[config.mk]
export PLATFORM = ihp-sg13g2
export DESIGN_NAME = ifmap_fifo
export DESIGN_NICKNAME = d
export VERILOG_FILES = /design/src/rtl/ifmap_fifo.sv
export SDC_FILE = /design/constraint.sdc
export NUM_CORES = 1
export LEC_CHECK = 0
export ABC_AREA = 1
export BUFFER_PORTS_ARGS = -buffer_cell sg13g2_buf_2
export CAP_MARGIN = 30
export CORE_MARGIN = 22
export CORE_UTILIZATION = 54
export DETAILED_ROUTE_END_ITERATION = 8
export HOLD_SLACK_MARGIN = 0.02
export PLACE_DENSITY = 0.88
export SLEW_MARGIN = 20
export SYNTH_ARGS = -nofsm -noshare
export SYNTH_HDL_FRONTEND = slang
export SYNTH_SLANG_ARGS = --single-unit
[constraint.sdc]
create_clock -name clk -period 1.4 [get_ports clk]
set_clock_uncertainty 0.15 [all_clocks]
set_input_delay 0.14 -clock clk [delete_from_list [all_inputs] [get_ports clk]]
set_output_delay 0.14 -clock clk [all_outputs]
set_load 0.05 [all_outputs]
[src/rtl/ifmap_fifo.sv]
// Byte-granular ifmap FIFO feeding one PE-array row: single-byte or 4-byte burst
// pushes, first-word-fall-through head byte, occupancy and sticky error flags.
module ifmap_fifo #(
    parameter int DEPTH = 8,
    parameter int CNT_W = $clog2(DEPTH) + 1
) (
    input  logic             clk,
    input  logic             rst_n,
    input  logic             fifo_reset_i,
    input  logic             push_i,
    input  logic             push_mod_i,
    input  logic [31:0]      push_data_i,
    input  logic             pop_i,
    output logic [7:0]       pop_data_o,
    output logic             full_o,
    output logic             empty_o,
    output logic             burst_ready_o,
    output logic [CNT_W-1:0] count_o,
    output logic             overflow_o,
    output logic             underflow_o
);

    localparam int PTR_W = $clog2(DEPTH);

    logic [7:0]       mem [DEPTH];
    logic [PTR_W-1:0] rd_ptr;
    logic [PTR_W-1:0] wr_ptr;
    logic [CNT_W-1:0] count;
    logic             overflow;
    logic             underflow;

    logic             clear;
    logic [CNT_W-1:0] push_len;
    logic [CNT_W-1:0] free_slots;
    logic             push_ok;
    logic             pop_ok;
    logic [CNT_W-1:0] count_next;

    assign clear      = !rst_n || fifo_reset_i;
    assign push_len   = push_mod_i ? CNT_W'(4) : CNT_W'(1);
    assign free_slots = CNT_W'(DEPTH) - count;

    // Room is judged on the pre-pop count, so a same-cycle pop never makes space.
    assign push_ok    = push_i && (free_slots >= push_len);
    assign pop_ok     = pop_i && (count != '0);

    always_comb begin
        count_next = count;
        if (push_ok) begin
            count_next = count_next + push_len;
        end
        if (pop_ok) begin
            count_next = count_next - CNT_W'(1);
        end
    end

    always_ff @(posedge clk) begin
        if (clear) begin
            rd_ptr    <= '0;
            wr_ptr    <= '0;
            count     <= '0;
            overflow  <= 1'b0;
            underflow <= 1'b0;
        end else begin
            count <= count_next;
            if (push_ok) begin
                wr_ptr <= wr_ptr + PTR_W'(push_len);
            end
            if (pop_ok) begin
                rd_ptr <= rd_ptr + PTR_W'(1);
            end
            if (push_i && !push_ok) begin
                overflow <= 1'b1;
            end
            if (pop_i && !pop_ok) begin
                underflow <= 1'b1;
            end
        end
    end

    // Storage is never cleared; a burst writes all four lanes or none.
    always_ff @(posedge clk) begin
        if (!clear && push_ok) begin
            for (int k = 0; k < 4; k++) begin
                if (k == 0 || push_mod_i) begin
                    mem[wr_ptr + PTR_W'(k)] <= push_data_i[8*k +: 8];
                end
            end
        end
    end

    assign pop_data_o    = (count == '0) ? 8'h00 : mem[rd_ptr];
    assign full_o        = (count == CNT_W'(DEPTH));
    assign empty_o       = (count == '0);
    assign burst_ready_o = (free_slots >= CNT_W'(4));
    assign count_o       = count;
    assign overflow_o    = overflow;
    assign underflow_o   = underflow;

endmodule
======== Yosys cells after proc, flatten, opt, wreduce, memory -nomap -nowiden ========
Memories as Yosys holds them, arrays and structs flattened. A register that Yosys moved wholly into a read port is not among the register bits.
Cells that the tools add are included.
operators by class
  multiplexer cells ....................... 11
  add/subtract/negate cells ............... 8
  order comparisons ....................... 2
  equality and inequality tests ........... 1
  reductions and logical operators ........ 12
operators by type and width
  operator               count
  $mux W3                3
  $mux W4                2
  $mux W8                1
  $add A3 B1 Y3 const B  2
  $add A3 B2 Y3 const B  2
  $logic_and A1 B1 Y1    5
  $mux W1                5
  $add A4 B3 Y4          1
  $eq A4 B4 Y1 const B   1
  $ge A4 B3 Y1           1
  $ge A4 B3 Y1 const B   1
  $logic_not A1 Y1       4
  $logic_not A4 Y1       1
  $reduce_bool A4 Y1     1
  $sub A4 B1 Y4 const B  1
  $sub A4 B4 Y4 const A  1
  $add A3 B3 Y3          1
  $logic_or A1 B1 Y1     1
storage, ports and cells
  register bits after elaboration ......... 12
  memories kept ........................... 1
  output and inout bits ................... 17
  logic and storage cells ................. 40
  memory bits (writable) .................. 64
memory list
  name  depth  width  read ports  clocked after Yosys merged registers in  wr ports  line  text
  mem   8      8      1           1                                        4         25    logic [7:0] mem [DEPTH];

======== Logic depth before layout (Yosys ltp) ========
Gate-level depths: netlist of run 1.
  depth in word-level cells ............... 6
  mapped depth ............................ 16
  mapped depth without buffers ............ 12

======== Worst setup path after synthesis of run 1 ========
No wires, ideal clock.
  path type ............................... register to register
  start point ............................. register count[0] (netlist: count_o[0])
  end point ............................... memory mem[7][0]
  setup time .............................. 118 ps
  path slack .............................. -407 ps
  required time ........................... 1132 ps
  clock period less this slack ............ 1807 ps
  path buffers ............................ 4
  arrival ................................. 1539 ps
  cell stages (with the launch flop) ...... 17
  cells stage by stage .................... dfrbpq_1 > nor2_2 > nand3_1 > nand2_2 > nor2_2 > nand2_2 > nor2_1 > buf_4 > nand3_1 > buf_8 > nand2_1 > buf_4 > nor2b_1 > buf_4 > nor2_1 > nand2_1 > nand2_1
RTL lines
  element                 line  text
  from (decl)             28    logic [CNT_W-1:0] count;
  from (signal assigned)  65    count <= count_next;
  to (decl)               25

==> results_dict.tcl, run 1 <==
set metrics [dict create \
    synth-seq-cells 79 \
    ys_top_cells_by_count "291 x nand2_1, 111 x a21oi_1, 83 x nand3_1" \
    area_growth_pct 60.15 \
    fp.dieH_um 188.1 \
    yosys.area.top_type "dfrbpq_1" \
    well_tap_count 0 \
    synth.area.mux_share_pct 1.294 \
    netlist_top_cells_area "dfrbpq_1 35%, nand2_1 19%, a21oi_1 9.0%" \
    crit_fanout 7 \
    clkSinkCount 79 \
    netlist_area_um2 11210 \
    row_count 37 \
    peakVddDrop_mv 7.420 \
    routed_wl_mm 58.92 \
    leakage_nw 407.4 \
    drv_slew 0 \
    synth_xor_area_share_pct 0.3883 \
    fmax_mhz 500.8 \
    root_buffer "buf_8" \
    power_density_nw_per_um2 455.7 \
    end_kind "flop" \
    clkTransAtPathRegs_ns 0.03 \
    syn_inst 951 \
    drc 0 \
    drt_pass1_iterations 6 \
    drtIter0Drc 1951 \
    total_power_mw 8.184 \
    yosysSeqAreaShare_pct 34.51 \
    critPathLaunchType "flop" \
    violations "max-fanout violations, negative setup slack" \
    synth-compound-area-share_pct 16.35 \
    rsz0062_at_grt "true" \
    finalSetupViolations 84 \
    synth_warnings 1 \
    yosys.area_share.simple_pct 36.78 \
    grt_max_degree 17 \
    drv_cap 0 \
    ys_types 28 \
    worstPathRequired_ns 1.41 \
    tritoncts "built" \
    core_um2 20140 \
    clock_latency_ns 0.31 \
    cts_buffer_depth 2 \
    fin_crit_sh_pct 142.6 \
    dr_wl_metal4_mm 17.82 \
    synth_top_area_share_pct 34.51 \
    grt-ovfl-total 0 \
    dieArea_um2 35390 \
    wl_metal3_mm 19.71 \
    fin_ws_ns -0.5969 \
    arrival_ns 2.01 \
    worst_pin_slew_ns 0.2471 \
    avgViaCountPerCell 8.141 \
    status "finished, violations left" \
    final_layout_size_suffix_gt1_share_pct 34.90 \
    ys.flop_type "dfrbpq_1" \
    grt_pass1_wl_mm 67.74 \
    htreeDepth 4 \
    syn_avg_cell_area_um2 11.79 \
    ant_nets 0 \
    antenna_cells 0 \
    dieWidth_um 188.1 \
    track_usage_pct 17.13 \
    period_needed_ns 1.997 \
    crit_type "reg2reg" \
    drv_fanout 1 \
    cts_buffers 17 \
    synth_comb_area_leader "simple AND/OR/NAND/NOR gates" \
    drt-metal2-wl_mm 19.54 \
    dp_hpwl_mm 25.63 \
    wl_per_cell_um 43.84 \
    initial_core_util_pct 55.68 \
    hold_viol_final 0 \
    grt_pass1_vias 8994 \
    hold_path.class "in2reg" \
    synth_most_common_cell "nand2_1" \
    place_congestion 0.5692 \
    antenna_found_initial 0 \
    final_util_pct 89.18 \
    portBuffers 54 \
    io_pins 55 \
    nNetsFinal 1370 \
    vias 10940 \
    maxSlewHeadroom_pct 90.14 \
]
-- what timing repair did --
| action | in CTS | in global routing |
|---|---|---|
| endpoints found under the setup margin | 76 | 85 |
| setup buffers | 42 | 52 |
| gates resized for setup | 185 | 165 |
| endpoints found under the hold margin | 35 | 0 |
| hold buffers | 26 | 0 |
| pin swaps | 103 | 86 |
-- sequential cells by signal, indices dropped and copies added, names as in the netlist, named ones only --
name	flops
rd_ptr	3
wr_ptr	3
underflow_o	1
overflow_o	1
count_o	4
mem	64
-- final timing paths --
kind / start / slack (ns) / endpoint / cells after the start
setup / recovery: count_o[1]$_SDFF_PP0_ / -0.60 / mem[7][7]$_DFFE_PP_ / 14
hold / removal: push_data_i[16] / 0.07 / mem[1][0]$_DFFE_PP_ / 5
setup reg to reg: count_o[1]$_SDFF_PP0_ / -0.60 / mem[7][7]$_DFFE_PP_ / 14
hold reg to reg: rd_ptr[2]$_SDFFE_PP0P_ / 0.18 / flop / 1
-- layout make-up --
| class | instances | area [um2] |
|---|---|---|
| fill | 319 | 2179 |
| sequential | 79 | 3879 |
| clock buffer | 30 | 843.7 |
| inverter | 87 | 587.9 |
| multi-input combinational | 713 | 7132 |
| tie | 79 | 573.4 |
| timing repair buffer | 355 | 4939 |
| clock inverter | 1 | 5.443 |
-- cell families after synthesis --
family,after synthesis
simple gates,510
compound gates,192
buf+inv,158
flops,79
mux,8
xor+xnor,3
other cells,1
-- critical path, cell delays in order, from the launching register on --
cell and delay, ns:
dfrbpq_2 0.20, nor2_2 0.05, nand3_1 0.07, nand2_2 0.12, buf_2 0.12, nor4_2 0.22, nand3_1 0.14, buf_4 0.13
buf_16 0.08, nand2_2 0.05, nor2_2 0.07, buf_8 0.09, buf_2 0.09, a22oi_1 0.13, nand2_1 0.13
-- where the power goes --
part	switching (mW)	internal, mW	total (mW)
Sequential	0.256	3.59	3.85
Clock	0.988	1.82	2.81
Combinational	0.952	0.578	1.53
Total	2.20	5.99	8.18
-- placed cells by master (no fill, tap or decap), types with 6 or more instances in the layout --
cell,instances
buf_1,145
nor2_2,34
nor2_1,13
a21oi_1,48
dfrbpq_1,74
buf_2,91
mux2_1,6
inv_1,68
a22oi_1,27
nand4_1,27
nor3_1,14
buf_8,61
nand2_2,100
nand2b_1,11
nand2_1,196
buf_16,37
dlygate4sd3_1,26
nor3_2,28
o21ai_1,46
nand3_1,83
a21oi_2,63
inv_2,11
tiehi,79
a221oi_1,8
buf_4,25
-- through the flow --
step                area [um2]  cells  TNS, ns  hold slack, ns  worst slack [ns]
floorplan                12260   1029   -11.43          0.1066           -0.2500
global placement         13830   1209   -9.671          0.1232           -0.1999
detailed placement       13830   1209   -13.46          0.1247           -0.2751
CTS                      16500   1299   -10.91         0.02032           -0.2736
global route             17960   1344   -39.35         0.01400           -0.6588
finish                   17960   1344   -34.07         0.07265           -0.5969
-- per-layer routing --
| layer | share of wire, % | GRT usage (%) | up-vias |
|---|---|---|---|
| Metal1 | - | - | 3914 |
| Metal2 | 33 | 41.11 | 4733 |
| Metal3 | 33 | 20.54 | 1899 |
| Metal4 | 30 | 10.67 | 395 |
| Metal5 | 3.1 | 0 | - |
(Power assumes the default switching activity.)
==> run 2, diff against run 1 <==
--- a/config.mk
+++ b/config.mk
@@ -12,7 +12,7 @@
 export CORE_UTILIZATION = 54
 export DETAILED_ROUTE_END_ITERATION = 8
 export HOLD_SLACK_MARGIN = 0.02
-export PLACE_DENSITY = 0.88
+export PLACE_DENSITY = 0.77
 export SLEW_MARGIN = 20
 export SYNTH_ARGS = -nofsm -noshare
 export SYNTH_HDL_FRONTEND = slang
==> results_dict.tcl, run 2 (same netlist as run 1, synthesis figures left out) <==
set metrics [dict create \
    fmax_mhz 569.0 \
    cts_buffer_depth 2 \
    hold_path.class "in2reg" \
    avgViaCountPerCell 7.046 \
    dp_cells 1198 \
    internal_power_mw 5.987 \
    row_count 37 \
    initial_core_util_pct 55.68 \
    wl_metal3_mm 15.79 \
    timing.rr.start "count_o[0]$_SDFF_PP0_" \
    final_cell_mix "220 x nand2_1, 130 x buf_1, 83 x nand3_1, 83 x buf_2, 79 x tiehi" \
    min_to "mem[1][4]$_DFFE_PP_" \
    period_needed_ns 1.757 \
    htreeDepth 4 \
    arrival_ns 1.47 \
    area_growth_pct 53.42 \
    grt-ovfl-total 0 \
    antenna_cells 0 \
    fin_ws_ns -0.3574 \
    dieWidth_um 188.1 \
    power_density_nw_per_um2 455.3 \
    grt_pass1_vias 7922 \
    drt-metal2-wl_mm 18.62 \
    grt_pass1_wl_mm 56.35 \
    reg2reg_depth 13 \
    hold_viol_final 0 \
    crit_fanout 8 \
    drv_cap 0 \
    whs_ns 0.04241 \
    routed_wl_mm 43.49 \
    clkTransAtPathRegs_ns 0.03 \
    portBuffers 54 \
    switching_share_pct 23.57 \
    postLayoutCellArea_um2 17210 \
    min_delay_path_depth 5 \
    end_kind "output port" \
    maxSlewHeadroom_pct 85.13 \
    well_tap_count 0 \
    drtIter0Drc 1167 \
    vias 9286 \
    place_congestion 0.5274 \
    io_pins 55 \
    dp_hpwl_mm 25.72 \
    drt_pass1_iterations 5 \
    dieArea_um2 35390 \
    peakVddDrop_mv 10.05 \
    grt_max_degree 17 \
    worst_pin_slew_ns 0.3729 \
    root_buffer "buf_8" \
    rsz0062_at_grt "true" \
    fp.dieH_um 188.1 \
    ant_nets 0 \
    clock_latency_ns 0.30 \
    antenna_found_initial 0 \
    top_register "mem" \
    seq_power_share_pct 48.4 \
    mostFrequentLayoutCell "nand2_1" \
    critPathLaunchType "flop" \
    track_usage_pct 13.93 \
    postPlaceCellArea_um2 13830 \
    drv_slew 0 \
    timing.rr.end "mem[1][6]$_DFFE_PP_" \
    final_layout_size_suffix_gt1_share_pct 30.58 \
    tritoncts "built" \
    worstPathRequired_ns 1.11 \
    min-delay-start "push_data_i[12]" \
    fin_cells 1318 \
    dr_wl_metal4_mm 8.878 \
    core_um2 20140 \
    switchingPower_mw 1.847 \
    finalSetupViolations 79 \
    largest_reg_flops 64 \
    cts_buffers 17 \
    combPwrFrac_pct 17.3 \
    drv_fanout 1 \
    crit_type "reg2out" \
    leakage_nw 387.1 \
    clkSinkCount 79 \
    clockPowerShare_pct 34.3 \
    wl_per_cell_um 32.99 \
    nNetsFinal 1343 \
    fin_crit_sh_pct 125.5 \
    reg2reg_setup_slack_ns -0.36 \
    violations "max-fanout violations, negative setup slack" \
    setup_tns_ns -20.61 \
    status "finished, violations left" \
    drc 0 \
    final_util_pct 85.43 \
]
run 2: cell types whose count changed in the layout (fill, tap and decap cells not counted), moves of 11 or more:
cell | before | now
nand2_1 | 196 | 220
a21oi_1 | 48 | 63
buf_1 | 145 | 130
buf_16 | 37 | 26
nand2_2 | 100 | 76
a21oi_2 | 63 | 48
run 2: routing by layer:
layer	up-vias	part of all wire, %	GRT usage, %
Metal1	3874	-	-
Metal4	47	20	2.912
Metal3	1104	36	19.32
Metal5	-	0.46	0
Metal2	4261	43	35.81
run 2: area by class of cell:
type / instances / area, um2
clock buffer: 31 / 851.0
clock inverter: 1 / 5.443
fill: 596 / 2934
inverter: 87 / 547.9
multi-input combinational: 713 / 6906
sequential: 79 / 3879
tie: 79 / 573.4
timing repair buffer: 328 / 4443
run 2: how the worst max path moves through the flow:
stage / cells past startpoint / endpoint / start
2_1_floorplan: 16 / mem[7][0]$_DFFE_PP_ / count_o[1]$_SDFF_PP0_
3_3_place_gp: 12 / mem[0][2]$_DFFE_PP_ / fifo_reset_i
3_5_place_dp: 12 / mem[3][0]$_DFFE_PP_ / fifo_reset_i
4_1_cts: 5 / pop_data_o[0] / flop
5_1_grt: 5 / pop_data_o[0] / flop
6_report: 5 / pop_data_o[0] / flop
run 2: timing repair:
item	CTS	global route
setup endpoints to repair	75	79
pin swaps	109	89
endpoints found under the hold margin	34	0
cloned	0	0
gates resized for setup	159	113
setup buffers	56	33
hold buffers	23	0
run 2: power by group through the flow:
stage / Sequential, mW / Combinational, mW / Clock (mW)
6_report: 3.79 / 1.36 / 2.69
2_1_floorplan: 3.72 / 0.629 / 0
3_3_place_gp: 3.76 / 0.965 / 0
4_1_cts: 3.76 / 1.14 / 2.68
5_1_grt: 3.81 / 1.44 / 2.78
3_5_place_dp: 3.77 / 0.983 / 0
run 2: through the flow:
step	power, mW	worst slack [ns]
floorplan	4.346	-0.2500
global placement	4.724	-0.2554
detailed placement	4.751	-0.4797
CTS	7.586	-0.3236
global route	8.035	-0.5092
finish	7.834	-0.3574
run 2: worst max-delay path, cell delays in order, from the launching register on:
cell and delay [ns]:
dfrbpq_2 0.22, buf_8 0.11, o21ai_1 0.24, a21oi_1 0.14, a221oi_1 0.25, buf_4 0.20
